File: config.mk
export PLATFORM = asap7
export DESIGN_NAME = uart_tx_arbiter
export DESIGN_NICKNAME = d
export VERILOG_FILES = /design/src/rtl/uart_tx_arbiter_pkg.sv /design/src/rtl/uart_tx_arbiter_rr_arbiter.sv /design/src/rtl/uart_tx_arbiter.sv
export SDC_FILE = /design/constraint.sdc
export NUM_CORES = 1
export LEC_CHECK = 0
export ABC_AREA = 1
export BUFFER_PORTS_ARGS = -buffer_cell BUFx2_ASAP7_75t_R
export CAP_MARGIN = 20
export CORE_MARGIN = 0.75
export CORE_UTILIZATION = 58
export CORNER = BC
export DETAILED_ROUTE_END_ITERATION = 12
export PLACE_DENSITY = 0.82
export SYNTH_ARGS = -nofsm -noshare
export SYNTH_HDL_FRONTEND = slang
export SYNTH_SLANG_ARGS = --single-unit
File: constraint.sdc
# times in ps, capacitances in fF
create_clock -name clock -period 220 [get_ports clock]
set_clock_uncertainty 10 [all_clocks]
set_input_delay 0 -clock clock [delete_from_list [all_inputs] [get_ports clock]]
set_output_delay 0 -clock clock [all_outputs]
set_load 5 [all_outputs]
File: src/rtl/uart_tx_arbiter_pkg.sv
`default_nettype none
// ============================================================================
//  Module      : uart_tx_arbiter_pkg
//  Description : Shared definitions for the UART transmit arbiter. Holds the
//                sequencer state encoding, the default bit period, and a
//                helper that sizes counters from their limits.
//  Revision    : 1.0 - initial release
// ============================================================================
package uart_tx_arbiter_pkg;

    // Default UART bit period in clocks. It also sets the default inter-frame gap.
    localparam int c_DEFAULT_CLKS_PER_BIT = 1250;

    // Sequencer states. The encoding is shared with the rx/tx blocks.
    typedef enum logic [1:0] {
        ST_IDLE = 2'd0,
        ST_SEND = 2'd1,
        ST_WAIT = 2'd2,
        ST_GAP  = 2'd3
    } arb_state_t;

    // Width of a counter that must reach (limit - 1). The result is never
    // less than 1, so a limit of 1 still produces a legal vector.
    function automatic int cnt_width(input int limit);
        return (limit > 1) ? $clog2(limit) : 1;
    endfunction

endpackage
`default_nettype wire

File: src/rtl/uart_tx_arbiter_rr_arbiter.sv
`default_nettype none
// ============================================================================
//  Module      : rr_arbiter
//  Description : Combinational round-robin pick. It returns the first valid
//                requester after last_grant, wrapping at NUM_REQ.
//  Ports       : req_valid  - request vector
//                last_grant - index of the previous owner
//                found      - at least one requester is valid
//                winner_idx - selected requester (0 when found is low)
//  Revision    : 1.0 - initial release
// ============================================================================
module rr_arbiter
    import uart_tx_arbiter_pkg::*;
#(
    parameter int NUM_REQ = 4,
    parameter int ID_W    = 2
) (
    input  logic [NUM_REQ-1:0] req_valid,
    input  logic [ID_W-1:0]    last_grant,
    output logic               found,
    output logic [ID_W-1:0]    winner_idx
);

    int               w_pos;
    logic [ID_W-1:0]  w_cand;

    // The scan runs from the farthest position to the nearest one. Each later
    // hit overwrites the earlier one, so the nearest valid requester after
    // last_grant is the one that remains.
    always_comb begin
        found      = 1'b0;
        winner_idx = '0;
        w_pos      = 0;
        w_cand     = '0;
        for (int k = NUM_REQ; k >= 1; k--) begin
            w_pos  = (int'(last_grant) + k) % NUM_REQ;
            w_cand = ID_W'(w_pos);
            if (req_valid[w_cand]) begin
                found      = 1'b1;
                winner_idx = w_cand;
            end
        end
    end

endmodule
`default_nettype wire

File: src/rtl/uart_tx_arbiter.sv
`default_nettype none
// ============================================================================
//  Module      : uart_tx_arbiter
//  Description : Shares one UART transmit serializer among NUM_REQ byte
//                streams. Ownership is granted round-robin and is held for one
//                packet or MAX_BURST bytes, whichever ends first. The block
//                drives the serializer over a tx_start/tx_done handshake,
//                inserts an inter-frame gap, and releases the lock when the
//                watchdog expires.
//  Ports       : clock, reset (synchronous, active-low)
//                req_valid/req_data/req_last in, req_ready out (1-cycle pulse)
//                tx_start/tx_data out, tx_done in (serializer handshake)
//                grant_id/grant_active out (lock status)
//                err_timeout out (1-cycle pulse on watchdog expiry)
//  Revision    : 1.0 - initial release
// ============================================================================
module uart_tx_arbiter
    import uart_tx_arbiter_pkg::*;
#(
    parameter int NUM_REQ      = 4,
    parameter int CLKS_PER_BIT = c_DEFAULT_CLKS_PER_BIT,
    parameter int GAP_CLKS     = CLKS_PER_BIT,
    parameter int MAX_BURST    = 4,
    parameter int TIMEOUT_CLKS = 15000
) (
    input  logic                       clock,
    input  logic                       reset,
    input  logic [NUM_REQ-1:0]         req_valid,
    input  logic [8*NUM_REQ-1:0]       req_data,
    input  logic [NUM_REQ-1:0]         req_last,
    output logic [NUM_REQ-1:0]         req_ready,
    output logic                       tx_start,
    output logic [7:0]                 tx_data,
    input  logic                       tx_done,
    output logic [$clog2(NUM_REQ)-1:0] grant_id,
    output logic                       grant_active,
    output logic                       err_timeout
);

    localparam int c_ID_W    = $clog2(NUM_REQ);
    localparam int c_GAP_W   = cnt_width(GAP_CLKS);
    localparam int c_TMO_W   = cnt_width(TIMEOUT_CLKS);
    // The burst counter must be able to hold MAX_BURST itself.
    localparam int c_BURST_W = cnt_width(MAX_BURST + 1);

    arb_state_t           r_state;
    logic [c_ID_W-1:0]    r_last_grant;
    logic [c_GAP_W-1:0]   r_gap_cnt;
    logic [c_TMO_W-1:0]   r_timer;
    logic [c_BURST_W-1:0] r_burst;
    logic                 r_lock_end;

    logic                 w_found;
    logic [c_ID_W-1:0]    w_winner;
    logic [7:0]           w_sel_data;
    logic                 w_sel_last;
    logic                 w_sel_valid;
    logic [c_BURST_W-1:0] w_burst_next;

    rr_arbiter #(
        .NUM_REQ (NUM_REQ),
        .ID_W    (c_ID_W)
    ) u_rr_arbiter (
        .req_valid  (req_valid),
        .last_grant (r_last_grant),
        .found      (w_found),
        .winner_idx (w_winner)
    );

    // Route the current owner's lane.
    always_comb begin
        w_sel_data  = '0;
        w_sel_last  = 1'b0;
        w_sel_valid = 1'b0;
        for (int i = 0; i < NUM_REQ; i++) begin
            if (grant_id == c_ID_W'(i)) begin
                w_sel_data  = req_data[8*i +: 8];
                w_sel_last  = req_last[i];
                w_sel_valid = req_valid[i];
            end
        end
    end

    assign w_burst_next = r_burst + 1'b1;

    always_ff @(posedge clock) begin
        if (!reset) begin
            r_state      <= ST_IDLE;
            r_last_grant <= c_ID_W'(NUM_REQ - 1);
            r_gap_cnt    <= '0;
            r_timer      <= '0;
            r_burst      <= '0;
            r_lock_end   <= 1'b0;
            req_ready    <= '0;
            tx_start     <= 1'b0;
            tx_data      <= '0;
            grant_id     <= '0;
            grant_active <= 1'b0;
            err_timeout  <= 1'b0;
        end else begin
            // Pulse outputs default low and are raised for exactly one cycle.
            req_ready   <= '0;
            tx_start    <= 1'b0;
            err_timeout <= 1'b0;
            case (r_state)
                ST_IDLE: begin
                    if (w_found) begin
                        grant_id     <= w_winner;
                        grant_active <= 1'b1;
                        r_burst      <= '0;
                        r_state      <= ST_SEND;
                    end
                end
                ST_SEND: begin
                    tx_start   <= 1'b1;
                    tx_data    <= w_sel_data;
                    req_ready  <= NUM_REQ'(1) << grant_id;
                    r_burst    <= w_burst_next;
                    r_lock_end <= w_sel_last || (w_burst_next == c_BURST_W'(MAX_BURST));
                    r_timer    <= '0;
                    r_state    <= ST_WAIT;
                end
                ST_WAIT: begin
                    // tx_done is checked first, so it wins over an expiry in the same cycle.
                    if (tx_done) begin
                        r_gap_cnt <= '0;
                        r_state   <= ST_GAP;
                    end else if (r_timer == c_TMO_W'(TIMEOUT_CLKS - 1)) begin
                        err_timeout <= 1'b1;
                        r_lock_end  <= 1'b1;
                        r_gap_cnt   <= '0;
                        r_state     <= ST_GAP;
                    end else begin
                        r_timer <= r_timer + 1'b1;
                    end
                end
                ST_GAP: begin
                    if (r_gap_cnt == c_GAP_W'(GAP_CLKS - 1)) begin
                        // The owner keeps the lock only if it is still presenting data.
                        if (!r_lock_end && w_sel_valid) begin
                            r_state <= ST_SEND;
                        end else begin
                            r_last_grant <= grant_id;
                            grant_active <= 1'b0;
                            r_state      <= ST_IDLE;
                        end
                    end else begin
                        r_gap_cnt <= r_gap_cnt + 1'b1;
                    end
                end
                default: r_state <= ST_IDLE;
            endcase
        end
    end

endmodule
`default_nettype wire

Word level (Yosys, flattened, before mapping)

Index checks and enable logic that the tools add are counted.

Bits in registers: 50
Input bits: 43
Output and inout port bits: 17
Word-level logic and storage cells: 115

Add/sub/neg operators: 7
Order comparisons: 4
Equality and inequality tests: 17
Shifts and indexed selects: 1
Muxes and demuxes: 52
Bitwise operators: 3
Reduce and logical (&&, ||, !) cells: 19

Operator list:

| kind                                                                  | number |
|---|---|
| 11-bit two-way mux                                                    | 3 |
| 8-bit two-way mux                                                     | 4 |
| 14-bit two-way mux                                                    | 2 |
| 14-bit one-hot mux with 2 select lines                                | 1 |
| 1-bit two-way mux                                                     | 24 |
| 11-bit one-hot mux with 2 select lines                                | 1 |
| 2-bit two-way mux                                                     | 8 |
| 3-bit AND reduction                                                   | 5 |
| 14-bit by 1-bit adder with 14-bit output (second input constant)      | 1 |
| 14-bit == test (second input constant)                                | 1 |
| 2-bit by 3-bit < comparator with 1-bit output (second input constant) | 4 |
| 2-bit != test (second input constant)                                 | 6 |
| 11-bit by 1-bit adder with 11-bit output (second input constant)      | 1 |
| 11-bit == test (second input constant)                                | 1 |
| 1-bit binary-select mux with 2-bit select                             | 4 |
| 2-bit == test (second input constant)                                 | 4 |
| 2-bit one-hot mux with 4 select lines                                 | 1 |
| 2-bit nonzero test                                                    | 4 |
| 3-bit one-hot mux with 2 select lines                                 | 1 |
| 2-bit AND reduction                                                   | 3 |
| 2-bit by 1-bit adder with 2-bit output (second input constant)        | 2 |
| 2-bit adder (second input constant)                                   | 2 |
| 2-bit by 1-bit == test with 1-bit output (second input constant)      | 2 |
| 2-bit zero test                                                       | 2 |
| 13 further kinds                                                      | 16 |

Depth between registers and ports, before layout

Gate-level depths: netlist (run 1).

Word-level depth: 9
Depth in mapped cells: 10
Mapped depth without buffers: 9

Hierarchy

From an unflattened synthesis (run 1), not the netlist that was laid out.

Cells, all modules: 451
Area total of the unflattened synthesis: 52.138 um^2

Modules (own cells, without submodules):

| module          | instances | cells an instance | area an instance (um^2) | sequential area each (um^2) |
|---|---|---|---|---|
| uart_tx_arbiter | 1         | 398               | 47.093                  | 14.580 |
| rr_arbiter      | 1         | 53                | 5.045                   | 0.000 |

Worst setup path after synthesis (run 1)

No wires, ideal clock.

Path kind: flip-flop to flip-flop
Start: reg r_gap_cnt[0]
End: reg r_gap_cnt[10]
Setup time: 15.4 ps
Arrival: 172.6 ps
Data required time: 194.6 ps
Slack: 22.1 ps
Cell stages (with the launch flop): 9
Path buffers: 0
Clock period less this slack: 197.9 ps
Cell sequence: DFFHQNx1 > NOR2x1 > NAND2x2 > NOR2x2 > NAND2x1 > NOR2x1 > AOI21x1 > OAI21x1 > NOR2x2

Cells in the longest elaborated chain, start to end: 3
Elaborated cells between the ends (all ways): 6
Classes of those cells: add/sub: 1; eq/ne: 2; mux: 2; reduce/logical: 1

RTL lines:

| what                                                                          | line                                           | RTL |
|---|---|---|
| from (decl)                                                                   | uart_tx_arbiter.sv:48                          | `logic [c_GAP_W-1:0] r_gap_cnt;` |
| from (signal assigned)                                                        | uart_tx_arbiter.sv:148                         | `r_gap_cnt <= r_gap_cnt + 1'b1;` |
| 11-bit by 1-bit adder with 11-bit output or 11-bit == test (tied branches)    | uart_tx_arbiter.sv:148, uart_tx_arbiter.sv:138 |  |
| 11-bit two-way mux or 2-bit != test (tied branches)                           | n/a                                            |  |
| 11-bit one-hot mux with 2 select lines or 3-bit AND reduction (tied branches) | n/a                                            |  |

Parallel ways exist; a longest one is shown, timed or not. The select of a mux whose other input is x is not followed.
A chain may end at the register's enable or synchronous reset.

Final worst setup path (run 1)

Start: reg r_last_grant[0]
End: reg r_burst[1]

Cells in the longest elaborated chain, start to end: 9
Elaborated cells between the ends (all ways): 18
Classes of those cells: add/sub: 4; eq/ne: 1; mux: 12; reduce/logical: 1

RTL lines:

| what                                                        | line                             | RTL |
|---|---|---|
| from (decl)                                                 | uart_tx_arbiter.sv:47            | `logic [c_ID_W-1:0] r_last_grant;` |
| from (signal assigned)                                      | uart_tx_arbiter.sv:89            | `r_last_grant <= c_ID_W'(NUM_REQ - 1);` |
| from (signal assigned)                                      | uart_tx_arbiter.sv:143           | `r_last_grant <= grant_id;` |
| 2-bit by 1-bit adder with 2-bit output                      | uart_tx_arbiter_rr_arbiter.sv:36 | `w_pos = (int'(last_grant) + k) % NUM_REQ;` |
| 1-bit binary-select mux with 2-bit select                   | uart_tx_arbiter_rr_arbiter.sv:38 | `if (req_valid[w_cand]) begin` |
| 1-bit two-way mux (not written as such)                     | uart_tx_arbiter_rr_arbiter.sv:38 |  |
| 1-bit two-way mux (3 in series)                             | uart_tx_arbiter_rr_arbiter.sv:38 |  |
| 1-bit two-way mux *                                         | uart_tx_arbiter_rr_arbiter.sv:38 |  |
| 2-bit by 1-bit != test with 1-bit output (no source line) * | n/a                              |  |
| 2-bit AND reduction (no source line) *                      | n/a                              |  |
| to (signal assigned)                                        | uart_tx_arbiter.sv:118           | `r_burst <= w_burst_next;` |
| to (decl)                                                   | uart_tx_arbiter.sv:50            | `logic [c_BURST_W-1:0] r_burst;` |

Every way passes the cells marked *; elsewhere a longest branch is shown, timed or not. The select of a mux whose other input is x is not followed.

==> results of run 1 <==
[per-layer routing]
layer  GRT usage (%)  wire length (um)  up-vias
M7                 0                 0        -
M6                 0                 0        0
M5             4.917                64        0
M4             2.151                92       81
M3             27.35               637      279
M2             24.41               380     2238
M1                 -                 -     1737
[layout by cell type, fill, tap and decap left out, types with 6 or more instances in the layout]
cell,Yosys,routed
INVx1,53,51
NOR2x1,48,47
AOI21x1,47,47
DFFHQNx1,50,48
BUFx2,9,150
NAND2x2,13,13
NAND3x1,11,11
NOR2x2,8,9
OA21x2,24,24
AND3x1,10,10
AO21x1,29,29
OAI21x1,21,21
BUFx3,5,18
NAND2x1,71,71
INVx2,7,9
AOI22x1,8,8
NOR3x1,6,6
AND2x2,10,10
[critical path, stage by stage (launching register included)]
cell      delay [ps]
DFFHQNx1          66
INVx4             18
OAI21x1           25
NAND2x2           13
OAI21x1           32
AND2x2            22
AND3x1            18
[flip-flops by register name, summed over array words and instances (netlist names)]
signal	flops
err_timeout	1
grant_active	1
grant_id	2
r_burst	3
r_gap_cnt	11
r_last_grant	2
r_lock_end	1
r_state	2
r_timer	14
req_ready	4
tx_data	8
tx_start	1
[repair_timing]
item / in CTS / in global routing
endpoints found under the hold margin: 33 / 1
hold buffers: 85 / 1
resized for setup: 0 / 5
endpoints found under the setup margin: 0 / 5
setup buffers: 0 / 0
[power breakdown]
| part | internal (mW) | leakage [nW] | switching, mW |
|---|---|---|---|
| Combinational | 0.362 | 32.5 | 0.508 |
| Sequential | 0.433 | 8.19 | 0.0397 |
| Clock | 0.134 | 0.989 | 0.119 |
| Total | 0.928 | 41.7 | 0.667 |
[through the flow]
| step | std cells | area [um2] | hold WS (ps) |
|---|---|---|---|
| floorplan | 446 | 52.47 | -0.1416 |
| global placement | 577 | 59.01 | 17.95 |
| detailed placement | 577 | 59.01 | 18.71 |
| CTS | 670 | 66.35 | 0.04777 |
| global route | 671 | 66.54 | 0.7002 |
| finish | 671 | 66.54 | -0.3771 |
[cell families after synthesis]
family | share of synthesized area, %
buffers and inverters | 8.725
DFF | 27.79
AOI/OAI and AO/OA | 27.70
xor gates and xnor gates | 1.223
and+or+nand+nor | 34.57
[layout make-up]
class | count | area [um2] | share of cell area, %
clock buffer | 8 | 1.152 | 1.731
multi-input combinational | 315 | 33.37 | 50.15
tap | 70 | 2.041 | 3.067
inverter | 64 | 3.076 | 4.623
timing repair buffer | 164 | 12.29 | 18.47
sequential | 50 | 14.61 | 21.95
[worst paths after layout]
path,endpoint,startpoint,slack (ps)
worst min-delay path,tx_data[4],req_data[4],-0.4
worst min register to register,r_timer[2],r_timer[2],37
worst max register to register,r_burst[1],r_last_grant[0],7
worst max-delay path,r_burst[1],r_last_grant[0],7
==> results by group, run 1 <==
Cells and area
  – Fin util: 74.09%
  – P&R area growth vs syn: 26.81%
  – FILL cells: 394
  – Diodes inserted: 0
  – Share of cells above drive strength 1: 41.43%
  – Nets: 643

Logic synthesis
  – Mapped Nets: 489
  – Mean Syn Cell Area: 0.1177 um2
  – Synth Register Bits: 50
  – Leading area contributor after synthesis: DFFHQNx1
  – Sequential share of the synthesized area: 27.79%
  – Top-count cell post-synth: NAND2x1
  – Synth top area cells: DFFHQNx1 (28%), NAND2x1 (12%), AOI21x1 (10%)
  – FFs w/ async S/R, synth: 0%
  – Synth top cells by count: NAND2x1 (71), INVx1 (53), DFFHQNx1 (50), NOR2x1 (48), AOI21x1 (47)
  – Count of cell types in the netlist: 28
  – Post-Syn Instances: 446
  – Yosys synthesis warning count: 1
  – Mapped Area: 52.47 um2
  – Top_reg_cell synth: DFFHQNx1
  – Synth top area share: 27.79%

Power and ir drop
  – Lkg Pwr: 41.71 nW
  – Total power: 1.595 mW
  – Pwr/cell area: 23970 nW/um2
  – VDD IR max: 9.491 mV

Global routing
  – GRT Total Usage: 12.21%
  – Global-route wire length before repair: 1.925 mm
  – Vias in the first global route: 4362
  – Gr ovfl total: 0
  – Largest net degree at the start of global routing: 19

STA
  – Worst slew pin tran: 68.65 ps
  – Post-layout min period: 212.6 ps
  – Setup TNS: 0 ps
  – Max_slew headroom: 78.55%
  – # setup viols final: 0
  – Period utilization: 96.65%
  – Fin. Hold Viols: 1
  – RSZ-0062 raised after global routing: no
  – Worst Slack Setup Final: 7.368 ps
  – Hold slack: -0.3771 ps
  – Max-slew violations: 0
  – FMAX: 4.703 GHz

Worst setup path
  – CP endpoint kind: register
  – CP required: 246 ps
  – Startpoint Class: register
  – Critical path fanouts, max: 8
  – Worst Setup Path Type: reg -> reg
  – Worst EP arrival: 239 ps
  – Reg2reg path depth: 6

Die
  – Core Box Area: 89.81 um2
  – Row count: 35
  – Die area: 121.2 um2
  – I/O Pins: 60
  – Chip width: 11.01 um
  – Die height: 11.01 um
  – Initial cell density of the core: 58.42%

Clock network
  – Clock transition at path regs: 36 ps
  – # H-tree levels: 2
  – CTS tree: built
  – Clock latency on the worst-skew pair: 43 ps
  – Maximum clock insertion buffer count: 2
  – Num CTS Buffers: 5
  – CTS Root Cell: BUFx2
  – Sink Count: 50

Hold path
  – Hold path depth: 6
  – Worst Hold Class: in -> reg

Placement
  – GP Congestion: 0.5879
  – Dpl hpwl: 741.8 um
  – Port buffer count: 59
  – Setup WS pre-CTS: 9.205 ps

Job
  – Max cap viols: 0

Drt
  – Antenna Nets Post-Route: 0
  – Number of vias per cell: 6.461
  – Vias: 4335
  – Initial drt markers: 62
  – Final wirelength: 1.174 mm
  – Post-route DRC: 0
  – Drt first pass iters: 4
  – Routed len/inst: 1.750 um

Status
  – Failing checks: hold timing
  – Status: complete, but fails checks
(Power assumes the default switching activity.)
==> inputs of run 2 (changes only) <==
Settings changed: ABC_AREA 1 to not set, CORE_UTILIZATION 58 to 57.
==> run 2 against run 1 <==
Wire length shrank 29%. Sequential cell count unchanged. Clock power is 39% lower. Final area shrank 21%. Worst hold slack improved by 3.2 ps. The flow now finishes without violations. Global-route usage is 2.1 points lower.
==> results by group, run 2 <==
Status
  – Status: finished, final reports clean

Placement
  – Dpl hpwl: 617.4 um (-17%)
  – Port buffer count: 59 (unchanged)
  – Setup WS pre-CTS: -5.975 ps (-15.18 ps)
  – Post-DP Area: 50.32 um2 (-15%)
  – GP Congestion: 0.5783 (-1.6%)

Power and ir drop
  – NetSw: 257.0 uW (-61%)
  – Combinational share of power: 34.8% (-20 points)
  – Pwr/cell area: 15520 nW/um2 (-35%)
  – Clock group share of total power: 18.9% (+3.1 points)
  – Lkg Pwr: 35.21 nW (-16%)
  – VDD IR max: 3.978 mV (-58%)
  – Sequential Power Share: 46.3% (+17 points)
  – Cell-internal power: 558.6 uW (-40%)
  – Switching Share: 31.51% (-10 points)
  – Total power: 815.6 uW (-49%)

Drt
  – Post-route DRC: 0 (unchanged)
  – Number of vias per cell: 6.722 (+4.0%)
  – Initial drt markers: 96 (+55%)
  – WL M4: 68 um (-26%)
  – WL M3: 415 um (-35%)
  – M2 WL: 296 um (-22%)
  – Antenna Nets Post-Route: 0 (unchanged)
  – Vias: 3502 (-19%)
  – Routed len/inst: 1.597 um (-8.7%)
  – Final wirelength: 832 um (-29%)
  – Drt first pass iters: 3 (-1)

Logic synthesis
  – Count of cell types in the netlist: 31 (+11%)
  – Top_reg_cell synth: DFFHQNx1
  – Post-Syn Instances: 356 (-20%)
  – Synth top area cells: DFFHQNx1 (34%), OA211x2 (9.9%), AND3x1 (6.4%)
  – Synth Register Bits: 50 (unchanged)
  – Mapped Area: 42.57 um2 (-19%)
  – Leading area contributor after synthesis: DFFHQNx1
  – Mapped Nets: 399 (-18%)
  – Top-count cell post-synth: DFFHQNx1
  – Mean Syn Cell Area: 0.1196 um2 (+1.6%)
  – Sequential share of the synthesized area: 34.25% (+6.5 points)
  – Synth top cells by count: DFFHQNx1 (50), INVx1 (41), OA211x2 (36), AND3x1 (31)
  – Yosys synthesis warning count: 1 (unchanged)
  – Synth top area share: 34.25% (+6.5 points)
  – FFs w/ async S/R, synth: 0% (unchanged)

Cells and area
  – P&R area growth vs syn: 23.46%
  – Most frequent cells in the layout: BUFx2 (84), DFFHQNx1 (50), BUFx3 (42)
  – Most common cell after layout, fill and taps aside: BUFx2
  – Share of cells above drive strength 1: 47.93% (+6.5 points)
  – Diodes inserted: 0 (unchanged)
  – Max reg flops: 14 (unchanged)
  – Fin util: 73.14% (-0.95 points)
  – Biggest regs: r_timer: 14 flops, r_gap_cnt: 11 flops, tx_data: 8 flops
  – Nets: 501 (-22%)
  – Largest register by flop count: r_timer
  – Final instance area: 52.56 um2 (-21%)

Worst setup path
  – Flop-to-flop setup slack: 6 ps (-2 ps)
  – CP required: 246 ps (about the same)
  – Worst Setup Path Type: reg -> reg
  – Critical path cell sequence: OR3x1, OR3x1, OA31x2, BUFx3, OR4x1, NAND2x1, AND3x1
  – Critical path fanouts, max: 6 (-2)
  – Startpoint Class: register
  – Worst EP arrival: 241 ps (+2 ps)
  – CP endpoint kind: register
  – Crit path top cell by count: OR3x1
  – Max stage delay on crit path: 43 ps (-23 ps)
  – Critical-path top delay cell: DFFHQNx1

Clock network
  – Maximum clock insertion buffer count: 2 (unchanged)
  – CTS tree: built
  – CTS Root Cell: BUFx2
  – Sink Count: 50 (unchanged)
  – Clock transition at path regs: 34 ps (-2 ps)
  – Gates resized, CTS repair: 0 (unchanged)
  – Clock latency on the worst-skew pair: 43 ps (about the same)
  – # H-tree levels: 2 (unchanged)
  – Num CTS Buffers: 5 (unchanged)

Die
  – I/O Pins: 60 (unchanged)
  – Core Box Area: 71.86 um2 (-20%)
  – Initial cell density of the core: 59.24% (+0.82 points)
  – Die area: 102.9 um2 (-15%)
  – Row count: 31 (-11%)
  – Die height: 10.14 um (-7.9%)
  – Chip width: 10.14 um (-7.9%)

STA
  – Max_slew headroom: 73.64% (-4.9 points)
  – Fin. Hold Viols: 0 (-1)
  – Worst slew pin tran: 84.34 ps (+15.69 ps)
  – Period utilization: 97.44% (+0.79 points)
  – Worst Slack Setup Final: 5.621 ps (-1.747 ps)
  – RSZ-0062 raised after global routing: no
  – Max-slew violations: 0 (unchanged)
  – Setup TNS: 0 ps (unchanged)
  – Post-layout min period: 214.4 ps (+1.747 ps)
  – # setup viols final: 0 (unchanged)
  – FMAX: 4.665 GHz (-0.81%)

Global routing
  – Gr ovfl total: 0 (unchanged)
  – Largest net degree at the start of global routing: 37 (+18)
  – GRT Total Usage: 10.14% (-2.1 points)
  – Vias in the first global route: 3314 (-24%)
  – Global-route wire length before repair: 1.357 mm (-30%)

Job
  – Max cap viols: 0 (unchanged)

Hold path
  – Worst Hold Class: in -> reg
run 2: changes by cell type after synthesis, sizes merged, moves of 8 or more:
cell,before,now
AND3,10,31
AOI21,47,2
AOI22,8,0
BUF,17,27
INV,64,41
NAND2,84,17
NAND3,11,1
NOR2,56,12
OA21,24,14
OA211,1,36
OR2,1,17
OR3,0,22
OR4,1,9
run 2: worst max-delay path: cells and delay by family (launching register included):
family / cells / cell delay [ps]
simple gates: 5 / 111
flops: 1 / 43
buf+inv: 1 / 20
compound gates: 1 / 24
run 2: layout make-up:
class                           instances  area [um2]
Timing Repair Buffer                  122       9.725
Fill cell                             366       19.30
Clock inverter                          1     0.07290
Clock buffer                            7      0.5103
Tap cell                               62       1.808
Sequential cell                        50       14.58
Multi-Input combinational cell        238       24.07
Inverter                               41       1.793
run 2: logic make-up after synthesis:
family	share of synthesized area [%]
buffers and inverters	9.212
AND/OR/NAND/NOR	29.73
XOR/XNOR	1.507
flip-flops	34.25
AO/OA/AOI/OAI	25.31
run 2: stage by stage:
| step | instances | hold WS (ps) |
|---|---|---|
| floorplan | 356 | 12.37 |
| global placement | 491 | 30.97 |
| detailed placement | 491 | 30.96 |
| CTS | 520 | 1.091 |
| global route | 521 | 1.917 |
| finish | 521 | 2.825 |
run 2: path summary, 6_finish.rpt:
| kind | endpoint | from | cells after the start |
|---|---|---|---|
| max reg2reg | r_gap_cnt[2] | r_timer[1] | 7 |
| min | grant_id[0] | req_valid[0] | 5 |
| max | r_gap_cnt[2] | r_timer[1] | 7 |
| min reg2reg | r_timer[12] | r_timer[12] | 2 |
run 2: repair_timing:
action / 4_1_cts / 5_1_grt
pin swaps: 2 / 2
hold buffers: 18 / 0
setup buffers: 3 / 1
setup endpoints to repair: 2 / 4
endpoints found under the hold margin: 20 / 0
gates cloned: 0 / 0
run 2: power groups by stage:
stage | registers (mW) | clock network (mW) | logic [mW]
final | 0.377 | 0.155 | 0.284
after global routing | 0.379 | 0.166 | 0.295
after CTS | 0.378 | 0.156 | 0.284
after detailed placement | 0.391 | 0 | 0.275
after global placement | 0.391 | 0 | 0.273
after floorplan | 0.390 | 0 | 0.212
run 2: routing by layer:
metal / track usage (%) / vias to the layer above / part of all wire, %
M1: - / 1447 / -
M2: 22.62 / 1779 / 36
M3: 20.71 / 218 / 50
M4: 2.353 / 58 / 8.2
M5: 3.472 / 0 / 6.1
M6: 0 / 0 / 0
M7: 0 / - / 0
==> inputs of run 3 (changes only) <==
Settings changed: BUFFER_PORTS_ARGS -buffer_cell BUFx2_ASAP7_75t_R to -buffer_cell BUFx4_ASAP7_75t_R.
==> run 3 against run 2 <==
Global-route usage increased by 0.18 points. Wire length grew 1.7%. Die area is the same. Worst hold slack lost 1.4 ps. Total power increased by 1.4%. Largest cell class unchanged. Count of clock-buffer cells in the layout decreased by 1. Utilization up 1.5 points. Critical endpoint is now r_timer[12]. Maximum frequency down 0.95%. Sequential share of layout area is 0.57 points lower.
==> results by group, run 3 (synthesized netlist as in run 2, its figures left out) <==
Clock network
  – Maximum clock insertion buffer count: 2 (unchanged)
  – Clock latency on the worst-skew pair: 42 ps (about the same)
  – CTS tree: built
  – Clock transition at path regs: 33 ps (-2 ps)
  – CTS Root Cell: BUFx2
  – Sink Count: 50 (unchanged)
  – # H-tree levels: 2 (unchanged)
  – Num CTS Buffers: 5 (unchanged)

Placement
  – Setup WS pre-CTS: -4.686 ps (+1.288 ps)
  – Port buffer count: 59 (unchanged)
  – Dpl hpwl: 635.9 um (+3.0%)
  – Post-Place Cells: 489 (-0.41%)
  – GP Congestion: 0.5777 (-0.10%)

Drt
  – Final wirelength: 846 um (+1.7%)
  – Antenna Nets Post-Route: 0 (unchanged)
  – Initial drt markers: 125 (+30%)
  – Vias: 3521 (+0.54%)
  – Number of vias per cell: 6.890 (+2.5%)
  – Drt first pass iters: 4 (+1)
  – Routed len/inst: 1.656 um (+3.7%)
  – Post-route DRC: 0 (unchanged)

Power and ir drop
  – Total power: 827.1 uW (+1.4%)
  – VDD IR max: 4.687 mV (+18%)
  – Lkg Pwr: 36.83 nW (+4.6%)
  – Pwr/cell area: 15420 nW/um2 (-0.65%)
  – Switching Share: 30.79% (-0.72 points)
  – Clock group share of total power: 18.4% (-0.5 points)
  – NetSw: 254.7 uW (-0.89%)
  – Sequential Power Share: 45.8% (-0.5 points)
  – Cell-internal power: 572.4 uW (+2.5%)
  – Combinational share of power: 35.7% (+0.9 points)

Global routing
  – Grt M3 use: 21.54% (+0.84 points)
  – M2 usage: 22.74% (+0.12 points)
  – Largest net degree at the start of global routing: 30 (-19%)
  – Vias in the first global route: 3318 (+0.12%)
  – Busiest grt layer: M2
  – GRT M4 Usage: 2.637% (+0.28 points)
  – GRT Total Usage: 10.32% (+0.18 points)
  – Gr ovfl total: 0 (unchanged)
  – Global-route wire length before repair: 1.373 mm (+1.2%)

STA
  – Max-slew violations: 0 (unchanged)
  – Worst slew pin tran: 60.65 ps (-23.68 ps)
  – Post-layout min period: 216.4 ps (+2.058 ps)
  – Worst Slack Setup Final: 3.563 ps (-2.058 ps)
  – Setup TNS: 0 ps (unchanged)
  – # setup viols final: 0 (unchanged)
  – Max_slew headroom: 81.05% (+7.4 points)
  – Period utilization: 98.38% (+0.94 points)
  – Fin. Hold Viols: 0 (unchanged)
  – FMAX: 4.620 GHz (-0.95%)

Cells and area
  – Max reg flops: 14 (unchanged)
  – Biggest regs: r_timer: 14 flops, r_gap_cnt: 11 flops, tx_data: 8 flops
  – Largest register by flop count: r_timer
  – Diodes inserted: 0 (unchanged)
  – FILL cells: 385 (+5.2%)
  – Multi-input logic area: 24.09 um2 (about the same)
  – Share of cells above drive strength 1: 46.99% (-0.94 points)
  – Nets: 492 (-1.8%)
  – P&R area growth vs syn: 26.03%
  – Fin cells: 511 (-1.9%)
  – Most common cell after layout, fill and taps aside: BUFx4
  – Fin util: 74.66% (+1.5 points)
  – Most frequent cells in the layout: BUFx4 (59), DFFHQNx1 (50), INVx1 (41)
  – Register area: 14.58 um2 (unchanged)

Job
  – Max cap viols: 0 (unchanged)

Die
  – Chip width: 10.14 um (unchanged)
  – I/O Pins: 60 (unchanged)
  – Die area: 102.9 um2 (unchanged)
  – Initial cell density of the core: 59.24% (unchanged)
  – Core Box Area: 71.86 um2 (unchanged)
  – Die height: 10.14 um (unchanged)
  – Row count: 31 (unchanged)

Worst setup path
  – Worst EP arrival: 239 ps (-2 ps)
  – Critical path fanouts, max: 5 (-1)
  – Reg2reg path depth: 6 (-1)
  – Worst Setup Path Type: reg -> reg
  – FF-to-FF End: r_timer[12]
  – Worst R2R Start: r_timer[2]
  – Flop-to-flop setup slack: 4 ps (-2 ps)
  – CP required: 242 ps (-4 ps)
  – Startpoint Class: register
  – CP endpoint kind: register

Hold path
  – Start point of the worst hold path: tx_done
  – Worst Hold Class: in -> reg
  – Hold path depth: 5 (unchanged)
  – Hold Path End: err_timeout

Status
  – Status: finished, final reports clean
[run 3: area by class of cell]
class / count / share of cell area, %
clock inverter: 1 / 0.1359
clock buffer: 6 / 0.8967
sequential: 50 / 27.17
timing repair buffer: 113 / 20.19
tap: 62 / 3.370
multi-input combinational: 238 / 44.89
inverter: 41 / 3.342
[run 3: repair_timing]
action,in CTS,in global routing
pin swaps,5,3
endpoints found under the hold margin,33,1
setup buffers,3,2
hold buffers,9,1
setup endpoints to repair,4,6
gates resized for setup,0,1
[run 3: worst max-delay path by stage]
| stage | start | end | slack [ps] | cells after the start |
|---|---|---|---|---|
| after floorplan | r_timer[0] | r_gap_cnt[3] | -24 | 8 |
| after global placement | r_timer[1] | r_gap_cnt[2] | -2 | 7 |
| after detailed placement | r_timer[1] | r_gap_cnt[2] | -5 | 7 |
| after CTS | r_timer[2] | r_timer[12] | 0.2 | 6 |
| after global routing | r_timer[0] | r_timer[12] | -1 | 6 |
| final | r_timer[2] | r_timer[12] | 4 | 6 |
[run 3: stage by stage]
step / hold WS [ps] / cell area, um2
2_1_floorplan: 12.37 / 42.63
3_3_place_gp: 28.75 / 51.86
3_5_place_dp: 28.96 / 51.86
4_1_cts: 0.7668 / 53.39
5_1_grt: 0.7646 / 53.65
6_report: 1.378 / 53.65
[run 3: worst max-delay path, cell delays in order, from the launching register on]
cell      delay (ps)
DFFHQNx1          43
OR3x2             29
OR5x1             31
OR5x1             38
OR2x2             21
OAI21x1            9
AND4x2            26
[run 3: layer usage]
| metal | up-vias | routed length [um] |
|---|---|---|
| M2 | 1854 | 307 |
| M1 | 1428 | - |
| M6 | 0 | 0 |
| M7 | - | 0 |
| M3 | 187 | 410 |
| M5 | 0 | 53 |
| M4 | 52 | 75 |
[run 3: power groups by stage]
stage	clock, mW	combinational (mW)	sequential [mW]
2_1_floorplan	0	0.212	0.390
3_3_place_gp	0	0.286	0.393
3_5_place_dp	0	0.288	0.393
4_1_cts	0.153	0.295	0.379
5_1_grt	0.162	0.307	0.380
6_report	0.153	0.295	0.379
